===== src/rtl/alu_flags_branch_unit.sv =====
// NZCV flag register and registered branch resolver (B.cond, CBZ, CBNZ).
// It sits between the execute-stage ALU and the PC-select logic.
module alu_flags_branch_unit #(
   parameter int unsigned N = 64
) (
   input  logic         clk,
   input  logic         reset,
   input  logic         valid,
   input  logic [N-1:0] a,
   input  logic [N-1:0] b1,
   input  logic [3:0]   ALUControl,
   input  logic [N-1:0] result,
   input  logic         zero,
   input  logic         setFlags,
   input  logic         isCondBr,
   input  logic         isCbz,
   input  logic         isCbnz,
   input  logic [3:0]   cond,
   input  logic         flush,
   output logic [3:0]   flags,
   output logic         br_valid,
   output logic         br_taken,
   output logic         bad_op
);

   localparam logic [3:0] OpAnd = 4'b0000;
   localparam logic [3:0] OpAdd = 4'b0010;
   localparam logic [3:0] OpSub = 4'b0110;

   logic [3:0]   r_flags;
   logic         r_br_valid;
   logic         r_br_taken;
   logic         r_bad_op;

   logic [N-1:0] w_add_lo;
   logic         w_add_c;
   logic         w_sub_c;
   logic [3:0]   w_flags_upd;
   logic         w_op_ok;
   logic         w_fn, w_fz, w_fc, w_fv;
   logic         w_base;
   logic         w_cond_true;
   logic         w_any_br;
   logic         w_multi_br;
   logic         w_illegal;
   logic         w_bad_alu;
   logic         w_take;
   logic         w_br_fire;
   logic         w_unused_result;

   // N and Z come from the ALU's own result/zero; only the MSB of result is needed here.
   assign w_unused_result = ^result[N-2:0];

   // Carry of a+b1 is a wrap-around; carry of a-b1 is "no borrow", i.e. a >= b1 unsigned.
   assign w_add_lo = a + b1;
   assign w_add_c  = (w_add_lo < a);
   assign w_sub_c  = (a >= b1);

   always_comb begin
      w_flags_upd = r_flags;
      w_op_ok     = 1'b1;
      case (ALUControl)
         OpAdd: w_flags_upd = {result[N-1], zero, w_add_c,
                               (a[N-1] == b1[N-1]) & (result[N-1] != a[N-1])};
         OpSub: w_flags_upd = {result[N-1], zero, w_sub_c,
                               (a[N-1] != b1[N-1]) & (result[N-1] != a[N-1])};
         OpAnd: w_flags_upd = {result[N-1], zero, 2'b00};
         default: w_op_ok = 1'b0;
      endcase
   end

   // Conditions come in pairs: cond[3:1] selects the test, cond[0] inverts it (except AL/NV).
   assign {w_fn, w_fz, w_fc, w_fv} = r_flags;

   always_comb begin
      w_base = 1'b1;
      case (cond[3:1])
         3'b000:  w_base = w_fz;
         3'b001:  w_base = w_fc;
         3'b010:  w_base = w_fn;
         3'b011:  w_base = w_fv;
         3'b100:  w_base = w_fc & ~w_fz;
         3'b101:  w_base = (w_fn == w_fv);
         3'b110:  w_base = ~w_fz & (w_fn == w_fv);
         default: w_base = 1'b1;
      endcase
   end

   assign w_cond_true = (cond[3:1] == 3'b111) ? 1'b1 : (w_base ^ cond[0]);

   assign w_any_br   = isCondBr | isCbz | isCbnz;
   assign w_multi_br = (isCondBr & isCbz) | (isCondBr & isCbnz) | (isCbz & isCbnz);
   assign w_illegal  = valid & (w_multi_br | (setFlags & w_any_br));
   assign w_bad_alu  = valid & setFlags & ~w_op_ok;

   always_comb begin
      w_take = 1'b0;
      if (isCondBr)   w_take = w_cond_true;
      else if (isCbz) w_take = zero;
      else if (isCbnz) w_take = ~zero;
   end

   assign w_br_fire = valid & w_any_br & ~flush & ~w_illegal;

   always_ff @(posedge clk or posedge reset) begin
      if (reset) begin
         r_flags    <= 4'b0000;
         r_br_valid <= 1'b0;
         r_br_taken <= 1'b0;
         r_bad_op   <= 1'b0;
      end else begin
         if (valid & setFlags & w_op_ok) r_flags <= w_flags_upd;
         r_br_valid <= w_br_fire;
         r_br_taken <= w_br_fire & w_take;
         r_bad_op   <= w_illegal | w_bad_alu;
      end
   end

   assign flags    = r_flags;
   assign br_valid = r_br_valid;
   assign br_taken = r_br_taken;
   assign bad_op   = r_bad_op;

endmodule

===== config.mk =====
export PLATFORM = ihp-sg13g2
export DESIGN_NAME = alu_flags_branch_unit
export DESIGN_NICKNAME = d
export VERILOG_FILES = /design/src/rtl/alu_flags_branch_unit.sv
export SDC_FILE = /design/constraint.sdc
export NUM_CORES = 1
export LEC_CHECK = 0
export BUFFER_PORTS_ARGS = -buffer_cell sg13g2_buf_2
export CORE_MARGIN = 22
export CORE_UTILIZATION = 52
export DETAILED_ROUTE_END_ITERATION = 7
export GPL_TIMING_DRIVEN = 0
export HOLD_SLACK_MARGIN = 0.1
export PLACE_DENSITY_LB_ADDON = 0.25
export SLEW_MARGIN = 25
export SYNTH_ARGS = -nofsm -noshare
export SYNTH_HDL_FRONTEND = slang
export SYNTH_SLANG_ARGS = --single-unit

===== constraint.sdc =====
create_clock -name clk -period 2.8 [get_ports clk]
set_input_delay 0.28 -clock clk [delete_from_list [all_inputs] [get_ports clk]]
set_output_delay 0.28 -clock clk [all_outputs]
set_load 0.02 [all_outputs]

===== ihp-sg13g2_excerpts/config.mk =====
# Some lines of ihp-sg13g2/config.mk
# A value set with ?= is a default, which the design's own settings replace.
export DONT_USE_CELLS += \
sg13g2_lgcp_1 \
sg13g2_sighold \
sg13g2_slgcp_1 \
sg13g2_dfrbp_2
export MIN_ROUTING_LAYER    ?= Metal2
export MAX_ROUTING_LAYER    ?= Metal5

===== ihp-sg13g2_excerpts/tech.lef =====
# Some lines of ihp-sg13g2/lef/sg13g2_tech.lef
LAYER Metal2
  TYPE ROUTING ;
  DIRECTION VERTICAL ;
  PITCH 0.48 ;
  WIDTH 0.20 ;
END Metal2
LAYER Metal3
  TYPE ROUTING ;
  DIRECTION HORIZONTAL ;
  PITCH 0.42 ;
  WIDTH 0.20 ;
END Metal3
LAYER Metal4
  TYPE ROUTING ;
  DIRECTION VERTICAL ;
  PITCH 0.48 ;
  WIDTH 0.20 ;
END Metal4
LAYER Metal5
  TYPE ROUTING ;
  DIRECTION HORIZONTAL ;
  PITCH 0.42 ;
  WIDTH 0.20 ;
END Metal5
# Some lines of ihp-sg13g2/lef/sg13g2_stdcell.lef
SITE CoreSite
  CLASS CORE ;
  SIZE 0.48 BY 3.78 ;
END CoreSite

===== ihp-sg13g2_excerpts/setRC.tcl =====
# Some lines of ihp-sg13g2/setRC.tcl
# kohm/um and pF/um, for estimates until the routed wires are extracted.
set_layer_rc -layer Metal2 -resistance 2.53519E-03 -capacitance 1.69121E-04
set_layer_rc -layer Metal3 -resistance 1.54329E-03 -capacitance 1.82832E-04
set_layer_rc -layer Metal4 -resistance 6.31424E-04 -capacitance 1.66454E-04
set_layer_rc -layer Metal5 -resistance 6.84051E-04 -capacitance 8.57431E-05
set_wire_rc -signal -resistance 2.07259E-03 -capacitance 1.73072E-04
set_wire_rc -clock -resistance 2.48603E-03 -capacitance 1.44812E-04

===== ihp-sg13g2_excerpts/cells.lib =====
/* Parts of the Liberty data used for synthesis and timing (excerpt, values as in the source). It
   holds, for a selection of cell families, the type with the most total area after synthesis of the
   first run. It also covers part of the worst setup path after synthesis of the first run. Some of
   that path's arcs have their delay table, with only the index points near the path's slews and
   loads. Other cells, attributes and tables are omitted. */
/* ihp-sg13g2/lib/sg13g2_stdcell_typ_1p20V_25C.lib */
library (sg13g2_stdcell_typ_1p20V_25C) {
  delay_model : table_lookup;
  capacitive_load_unit (1,pf);
  leakage_power_unit : "1pW";
  time_unit : "1ns";
  voltage_unit : "1V";
  input_threshold_pct_fall : 50;
  input_threshold_pct_rise : 50;
  nom_temperature : 25;
  nom_voltage : 1.2;
  output_threshold_pct_fall : 50;
  output_threshold_pct_rise : 50;
  slew_lower_threshold_pct_fall : 20;
  slew_lower_threshold_pct_rise : 20;
  slew_upper_threshold_pct_fall : 80;
  slew_upper_threshold_pct_rise : 80;
  operating_conditions (sg13g2_stdcell_typ_1p20V_25C) {
    process : 1;
    temperature : 25;
    voltage : 1.2;
  }
  lu_table_template (TIMING_DELAY_7x7ds1) {
    variable_1 : input_net_transition;
    variable_2 : total_output_net_capacitance;
  }
  cell (sg13g2_a21oi_1) {
    area : 9.072;
    pin (Y) {
      direction : "output";
      function : "!((A1*A2)+B1)";
      timing () {
        related_pin : "A2";
        timing_sense : negative_unate;
        timing_type : combinational;
        cell_fall (TIMING_DELAY_7x7ds1) {
          index_1 ("0.0186, 0.0966, 0.174");
          index_2 ("0.001, 0.0234");
          values ( \
            "0.0437264, 0.138243", \
            "0.0725252, 0.175583", \
            "0.0914559, 0.207923" \
          );
        }
      }
    }
    pin (A1) {
      direction : "input";
      capacitance : 0.00301392;
    }
    pin (A2) {
      direction : "input";
      capacitance : 0.00304949;
    }
    pin (B1) {
      direction : "input";
      capacitance : 0.00287829;
    }
  }
  cell (sg13g2_buf_4) {
    area : 14.5152;
    pin (X) {
      direction : "output";
      function : "A";
      timing () {
        related_pin : "A";
        timing_sense : positive_unate;
        timing_type : combinational;
        cell_fall (TIMING_DELAY_7x7ds1) {
          index_1 ("0.0186, 0.0966");
          index_2 ("0.001, 0.0936, 0.156");
          values ( \
            "0.0624446, 0.126646, 0.162059", \
            "0.0998451, 0.165055, 0.200625" \
          );
        }
      }
    }
    pin (A) {
      direction : "input";
      capacitance : 0.00370215;
    }
  }
  cell (sg13g2_nor2_1) {
    area : 7.2576;
    cell_leakage_power : 82.9235;
    pin (Y) {
      direction : "output";
      function : "!(A+B)";
    }
    pin (A) {
      direction : "input";
      capacitance : 0.00304068;
    }
    pin (B) {
      direction : "input";
      capacitance : 0.00291906;
    }
  }
  cell (sg13g2_nor4_2) {
    area : 21.7728;
    pin (Y) {
      direction : "output";
      function : "!(A+B+C+D)";
      timing () {
        related_pin : "A";
        timing_sense : negative_unate;
        timing_type : combinational;
        cell_rise (TIMING_DELAY_7x7ds1) {
          index_1 ("0.0186, 0.0966, 0.174");
          index_2 ("0.001, 0.0468");
          values ( \
            "0.111204, 0.386114", \
            "0.13666, 0.41212", \
            "0.153314, 0.431654" \
          );
        }
      }
    }
    pin (A) {
      direction : "input";
      capacitance : 0.00575888;
    }
    pin (B) {
      direction : "input";
      capacitance : 0.00571716;
    }
    pin (C) {
      direction : "input";
      capacitance : 0.00567206;
    }
    pin (D) {
      direction : "input";
      capacitance : 0.00553397;
    }
  }
  cell (sg13g2_o21ai_1) {
    area : 9.072;
    cell_leakage_power : 126.64;
    pin (Y) {
      direction : "output";
      function : "!((A1+A2)*B1)";
    }
    pin (A1) {
      direction : "input";
      capacitance : 0.00337155;
    }
    pin (A2) {
      direction : "input";
      capacitance : 0.0033406;
    }
    pin (B1) {
      direction : "input";
      capacitance : 0.00320963;
    }
  }
  cell (sg13g2_or4_1) {
    area : 14.5152;
    pin (X) {
      direction : "output";
      function : "(A+B+C+D)";
      timing () {
        related_pin : "C";
        timing_sense : positive_unate;
        timing_type : combinational;
        cell_fall (TIMING_DELAY_7x7ds1) {
          index_1 ("0.0186, 0.0966");
          index_2 ("0.001, 0.0234, 0.039");
          values ( \
            "0.166238, 0.252877, 0.294672", \
            "0.191865, 0.279143, 0.320768" \
          );
        }
      }
    }
    pin (A) {
      direction : "input";
      capacitance : 0.00258785;
    }
    pin (B) {
      direction : "input";
      capacitance : 0.00249715;
    }
    pin (C) {
      direction : "input";
      capacitance : 0.00246439;
    }
    pin (D) {
      direction : "input";
      capacitance : 0.00238229;
    }
  }
  cell (sg13g2_xnor2_1) {
    area : 14.5152;
    cell_leakage_power : 194.767;
    pin (Y) {
      direction : "output";
      function : "!(A^B)";
    }
    pin (A) {
      direction : "input";
      capacitance : 0.00562179;
    }
    pin (B) {
      direction : "input";
      capacitance : 0.00508831;
    }
  }
}

* The excerpt's cells in the synthesized netlist of the first run
Cells by type:
- xnor2_1 | count 47, area 682.2 sq um
- o21ai_1 | count 58, area 526.2 sq um
- nor2_1 | count 60, area 435.5 sq um
- a21oi_1 | count 37, area 335.7 sq um
- buf_4 | count 5, area 72.6 sq um
- or4_1 | count 4, area 58.1 sq um
- nor4_2 | count 2, area 43.5 sq um
- other types (23) | count 348, area 3622.6 sq um
- total | count 561, area 5776.3 sq um

* Cell delays on the worst setup path before layout of the first run
OpenSTA, ideal clock, no wires.
Start of the path: kind input -> register, input arrival 0.2800 ns
Arc by arc:
- buf_4 | pins A->X, transitions fall->fall, slew at the input 0.0000 ns, fanout 8, load capacitance 0.0249 pF, arc delay 0.0700 ns, output arrival 0.3500 ns
- a21o_1 | pins A2->X, transitions fall->fall, slew at the input 0.0332 ns, fanout 1, load capacitance 0.0030 pF, arc delay 0.1122 ns, output arrival 0.4622 ns
- a221oi_1 | pins A1->Y, transitions fall->rise, slew at the input 0.0277 ns, fanout 1, load capacitance 0.0030 pF, arc delay 0.1285 ns, output arrival 0.5907 ns
- a221oi_1 | pins A2->Y, transitions rise->fall, slew at the input 0.1087 ns, fanout 1, load capacitance 0.0024 pF, arc delay 0.0988 ns, output arrival 0.6894 ns
- or4_1 | pins C->X, transitions fall->fall, slew at the input 0.0709 ns, fanout 1, load capacitance 0.0030 pF, arc delay 0.1910 ns, output arrival 0.8804 ns
- a221oi_1 | pins A2->Y, transitions fall->rise, slew at the input 0.0420 ns, fanout 1, load capacitance 0.0030 pF, arc delay 0.1460 ns, output arrival 1.0265 ns
- a221oi_1 | pins A2->Y, transitions rise->fall, slew at the input 0.1088 ns, fanout 1, load capacitance 0.0058 pF, arc delay 0.1149 ns, output arrival 1.1414 ns
- nor4_2 | pins A->Y, transitions fall->rise, slew at the input 0.0916 ns, fanout 1, load capacitance 0.0031 pF, arc delay 0.1476 ns, output arrival 1.2890 ns
- a21oi_1 | pins A2->Y, transitions rise->fall, slew at the input 0.0932 ns, fanout 1, load capacitance 0.0014 pF, arc delay 0.0732 ns, output arrival 1.3622 ns
At the end point: data arrival time 1.3622 ns, data required time 2.6758 ns, slack 1.3136 ns

==> results of run 1 <==
-- cell usage in the layout, fill, tap and decap left out, types with 3 or more instances in the layout --
master | Yosys | final
a21o_1 | 12 | 12
a21oi_1 | 37 | 37
a221oi_1 | 28 | 28
a22oi_1 | 21 | 21
and2_1 | 14 | 14
and3_1 | 4 | 4
buf_1 | 6 | 7
buf_2 | 6 | 141
buf_4 | 5 | 8
dfrbpq_1 | 7 | 7
inv_1 | 51 | 52
mux2_1 | 4 | 4
nand2_1 | 37 | 37
nand2b_1 | 41 | 41
nand3_1 | 17 | 17
nand3b_1 | 8 | 8
nand4_1 | 21 | 21
nor2_1 | 60 | 60
nor2b_1 | 21 | 21
nor3_1 | 15 | 15
nor4_1 | 11 | 11
o21ai_1 | 58 | 58
or2_1 | 12 | 12
or3_1 | 3 | 3
or4_1 | 4 | 4
xnor2_1 | 47 | 47
xor2_1 | 5 | 5
-- cell families (layout without fill, tap and decap cells) --
family                    count (synthesis)  in the layout  synth area share [%]
DFF                                       7              7                  5.94
and+or+nand+nor                         272            272                  42.6
xor gates and xnor gates                 52             52                  13.1
muxes                                     4              4                  1.26
AOI/OAI and AO/OA                       156            156                  28.5
buffers and inverters                    70            210                  8.58
-- area by class of cell --
| type | count | share of cell area, % |
|---|---|---|
| plain buffers | 19 | 3.08 |
| multi-input cells | 484 | 70.0 |
| repair buffers | 136 | 17.5 |
| inverters | 51 | 3.93 |
| flip-flops and latches | 7 | 4.86 |
| clock buffers | 3 | 0.617 |
| clock inverters | 1 | 0.0771 |
-- worst max-delay path: stages --
cell and delay, ns:
buf_4 0.06, buf_1 0.13, a21o_1 0.14, a221oi_1 0.15, a221oi_1 0.13, or4_1 0.21
a221oi_1 0.17, a221oi_1 0.13, nor4_2 0.19, a21oi_1 0.09
-- layer usage --
layer | track usage, % | vias up
Metal1 | - | 2275
Metal2 | 25.4 | 1906
Metal3 | 12.9 | 130
Metal4 | 0 | 0
Metal5 | 0 | -
-- power by group --
part	internal [uW]	total, uW	switching (uW)
clock network	40.2	64.4	24.1
logic	183	387	204
registers	154	165	11.0
total	377	616	239
-- worst max path at each step --
stage,startpoint,endpoint,slack (ns)
3_5_place_dp,b1[21],flags[1]$_DFFE_PP0P_,0.97
2_1_floorplan,b1[20],flags[1]$_DFFE_PP0P_,1.31
5_1_grt,b1[21],flags[1]$_DFFE_PP0P_,1.03
4_1_cts,b1[21],flags[1]$_DFFE_PP0P_,1.13
6_report,b1[21],flags[1]$_DFFE_PP0P_,1.15
3_3_place_gp,a[18],flags[1]$_DFFE_PP0P_,1.06
-- metrics by stage --
stage	util (%)	instances
floorplan	-	561
global placement	65.3	696
detailed placement	65.3	697
CTS	65.8	701
global route	65.8	701
finish	65.8	701
-- cell usage after synthesis, drive strengths merged, types with 5 or more instances --
cell type | instances | area (um^2)
nor2 | 60 | 435
nand4 | 21 | 229
a221oi | 28 | 406
a21oi | 37 | 336
a22oi | 21 | 228
buf | 19 | 218
o21ai | 58 | 526
and2 | 14 | 127
nand3b | 8 | 102
nand3 | 17 | 154
nor3 | 15 | 136
nor4 | 13 | 163
or2 | 12 | 109
nor2b | 21 | 191
a21o | 12 | 152
nand2 | 37 | 269
inv | 51 | 278
xnor2 | 47 | 682
xor2 | 5 | 72.6
nand2b | 41 | 372
dfrbpq | 7 | 343
-- registers in the layout (all words and copies together), names as in the netlist --
signal and flops:
br_taken 1, flags 4, br_valid 1, bad_op 1
==> results.md, run 1 <==
* Outcome: complete, no violations
* Worst-path clk slew at 0.04 ns
* DR vias/cell at 6.15
* Die H at 149 um
* Fraction of layout cells with a size suffix above 1 at 21.8%
* CTS Sinks at 7
* Yosys cell types at 30
* Num CTS Buffers at 3
* Skew final at 0.00215 ns
* Drt pass-1 iters at 4
* Worst Hold End: bad_op$_DFF_PP0_
* Clock root cell: buf_4
* Skew-Pair Late Insertion Delay at 0.16 ns
* Tmin final at 1.65 ns
* R2R Setup Slk at 1.73 ns
* Final Wtd Congestion at 0.566
* Pin count of the biggest net entering global routing at 9
* # H-tree levels at 1
* Worst flop-to-flop path endpoint: br_taken$_DFF_PP0_
* Metal3 WL at 6.26 mm
* GRT overflow at 0
* # setup viols final at 0
* CP Max Fanout at 8
* Die width at 149 um
* Finished Cell Area at 0.00706 mm^2
* Syn_nets at 770
* First-pass GRT wire length at 24.4 mm
* Post-CTS Resized at 0
* CP Capture Type: register
* DP Area at 0.00701 mm^2
* Mean area per synthesized cell at 10.3 um^2
* Overall power at 616 uW
* Final worst path period share at 58.8%
* Vias in the first global route at 4183
* DRC violations left at 0
* Worst path required time at 2.84 ns
* WL final at 15.7 mm
* Post-DP HPWL at 13.9 mm
* WL Metal4 at 444 um
* Placement Setup Slack at 0.965 ns
* VDD IR max at 1300 uV
* Iteration-0 DRC count of the detailed router at 275
* Element type at the critical path start: input port
* Primary FF master, synth: dfrbpq_1
* PwrDens at 87.3 mW/mm^2
* Highest metal used: Metal4
* Via count at 4311
* Worst R2R Path Depth at 7
* Highest Clock Rate at 0.607 GHz
* Final Hold Fails at 0
* Well Taps at 0
* Sequential element share of the synthesized area at 5.94%
* Synth warn at 1
* WL/cell at 22.4 um
* Total of max-cap violations at 0
* Yosys reg bits at 7
* Area Overhead vs Synth at 22.2%
* # fillers at 640
* Reg-to-reg startpoint: flags[3]$_DFFE_PP0P_
* Hold path cells at 3
* Die Footprint at 0.0223 mm^2
* Worst-Margin Slew at 0.258 ns
* Final-stage net count at 911
* Worst Hold Class: input port to register
* Final hold slack at 0.298 ns
* Max-fanout violation count at 0
* Leakage power at 0.258 uW
* Rows at 27
* RSZ-0062 raised after global routing: false
* # hold bufs at CTS at 0
* Relative slew slack at 89.7%
* Initial Util at 53.8%
* Initial antenna violation count at 0
* Total negative slack at 0 ns
* N_diodes at 0
* Port bufs at 135
* Setup Buffers After CTS at 0
* Io pins at 216
* Pins Over Slew Limit at 0
* CTS tree: done
* Syn Std Cell Area at 0.00578 mm^2
* Final WS setup at 1.15 ns
* CP arrival at 1.68 ns
* Multi-input gate area at 0.00494 mm^2
* Total GRT Usage at 9.17%
* Sequential cell area at 343 um^2
* Critical path type: input port to register
* Routed length on Metal2 at 9.02 mm
* Core area at 0.0107 mm^2
* Mapped Cells at 561
* DRT antenna net count at 0
* Hold Startpoint: valid
* Clock Path Buffers at 2
(Power assumes the default switching activity.)
==> run 2: changes to the inputs <==
CORE_UTILIZATION = 44   (was 52)
clock period = 1.4 ns   (was 2.8 ns; I/O delays follow)
==> run 2 against run 1 <==
  * Non-clock buffer count grew 16
  * Flip-flop and latch count is the same
  * Register-to-register slack lost 1.4 ns
  * Sequential power grew 100%
  * Critical path depth is the same
  * Critical endpoint unchanged
  * Largest cell class unchanged
  * Core utilization shrank 8.4 points
==> results.md, run 2 (synthesized netlist as in run 1, its figures left out) <==
* Outcome: complete, no violations
* Max-fanout violation count at 0
* # setup viols final at 0
* Finished Layout Cells at 717
* Final hold slack at 0.161 ns
* RSZ-0062 raised after global routing: true
* Highest Clock Rate at 0.715 GHz
* Die H at 159 um
* Port bufs at 135
* Die width at 159 um
* CP Cell Sequence: buf_2 -> xnor2_1 -> nor4_2 -> a22oi_1 -> a21oi_1 -> or4_1 -> a221oi_1 -> a221oi_1 -> nor4_2 -> a21oi_1
* Total GRT Usage at 8.21%
* Commonest non-fill, non-tap cell in the layout: buf_2
* Clock Path Buffers at 2
* Leakage power at 0.375 uW
* Initial antenna violation count at 0
* Post-DP HPWL at 14.1 mm
* Well Taps at 0
* Final worst path period share at 99.9%
* Area Overhead vs Synth at 28.7%
* Critical path type: input port to register
* CP Capture Type: register
* Iteration-0 DRC count of the detailed router at 176
* Final WS setup at 0.00130 ns
* DRC violations left at 0
* Multi-input gate area at 0.00500 mm^2
* Max reg flops at 4
* WL final at 16.1 mm
* Drt pass-1 iters at 4
* Die Footprint at 0.0251 mm^2
* Skew-Pair Late Insertion Delay at 0.16 ns
* Critical Path Max Stage Delay at 0.21 ns
* Final-stage net count at 927
* Via count at 4256
* Pins Over Slew Limit at 0
* First-pass GRT wire length at 25.2 mm
* Element type at the critical path start: input port
* Tmin final at 1.40 ns
* Crit-path leading delay family: compound AO/OA/AOI/OAI gates
* CP arrival at 1.43 ns
* Worst Hold Class: input port to register
* CP Max Fanout at 3
* PwrDens at 171 mW/mm^2
* N_diodes at 0
* Fraction of layout cells with a size suffix above 1 at 22.7%
* Worst-Margin Slew at 0.241 ns
* Initial Util at 44.6%
* DR vias/cell at 5.94
* Most frequent cells in the layout: buf_2 (131), o21ai_1 (58), nor2_1 (58), inv_1 (51), xnor2_1 (47)
* DRT antenna net count at 0
* Final Wtd Congestion at 0.573
* Vias in the first global route at 4241
* Total of max-cap violations at 0
* # fillers at 825
* Rows at 30
* Num CTS Buffers at 3
* Final Hold Fails at 0
* Skew final at 0.00236 ns
* Sequential cell area at 343 um^2
* # H-tree levels at 1
* Critical Path Slowest Stage Cell: or4_1
* Worst-path clk slew at 0.04 ns
* Placement Setup Slack at -0.322 ns
* Worst path required time at 1.43 ns
* CTS Sinks at 7
* Io pins at 216
* Total negative slack at 0 ns
* Placed cell count at 697
* Core area at 0.0130 mm^2
* Relative slew slack at 90.4%
* VDD IR max at 6150 uV
* Buf/Inv on CP at 1
* CTS tree: done
* Pin count of the biggest net entering global routing at 9
* GRT overflow at 0
* Clock root cell: buf_4
* WL/cell at 22.5 um
==> run 2: changes by cell type in the layout (fill, tap and decap cells not counted), sizes merged <==
cell and delta:
buf +16
==> run 2: per-stage QoR <==
stage | cell area (um^2) | utilization (%) | power, uW
final | 7440 | 57.4 | 1270
after floorplan | 5780 | - | 783
after detailed placement | 7010 | 54.1 | 1100
after global routing | 7440 | 57.4 | 1370
after global placement | 7000 | 54.0 | 1070
after CTS | 7160 | 55.2 | 1240
==> run 2: repair_timing <==
action / in CTS / in global routing
endpoints found under the setup margin: 1 / 1
hold buffers: 0 / 0
setup buffers: 4 / 13
resized for setup: 6 / 28
pin swaps: 8 / 33
endpoints found under the hold margin: 0 / 0
==> run 2: cell type report <==
class / instances / share of cell area, %
Inverter: 51 / 3.76
Clock inverter: 1 / 0.0732
Timing Repair Buffer: 152 / 19.6
Buffer: 19 / 4.15
Clock buffer: 3 / 0.586
Sequential cell: 7 / 4.61
Multi-Input combinational cell: 484 / 67.2
==> run 2: per-layer routing <==
layer	GRT usage (%)	share of wire [%]	routed length [um]
Metal2	22.6	59	9450
Metal3	11.4	39	6210
Metal4	0.340	2.8	458
Metal5	0	0	0
==> run 2: tightest hold or removal path, stage by stage <==
cell,delay [ns]
buf_2,0.07
o21ai_1,0.04
nor2_1,0.04
==> run 2: final timing paths <==
kind | from | endpoint | slack [ns] | cells after the start
min | valid | bad_op$_DFF_PP0_ | 0.16 | 3
min reg2reg | flags[0]$_DFFE_PP0P_ | flags[0]$_DFFE_PP0P_ | 0.35 | 2
max reg2reg | flags[3]$_DFFE_PP0P_ | br_taken$_DFF_PP0_ | 0.37 | 7
max in group asynchronous | reset | flags[0]$_DFFE_PP0P_ | 1.04 | 2
max | a[26] | flags[1]$_DFFE_PP0P_ | 0.001 | 10
min in group asynchronous | reset | br_taken$_DFF_PP0_ | 0.33 | 2
==> run 2: power by group <==
part	total, uW	switching [uW]	internal, uW
clock network	125	44.8	80.3
registers	330	21.3	309
logic	815	415	400
total	1270	481	789
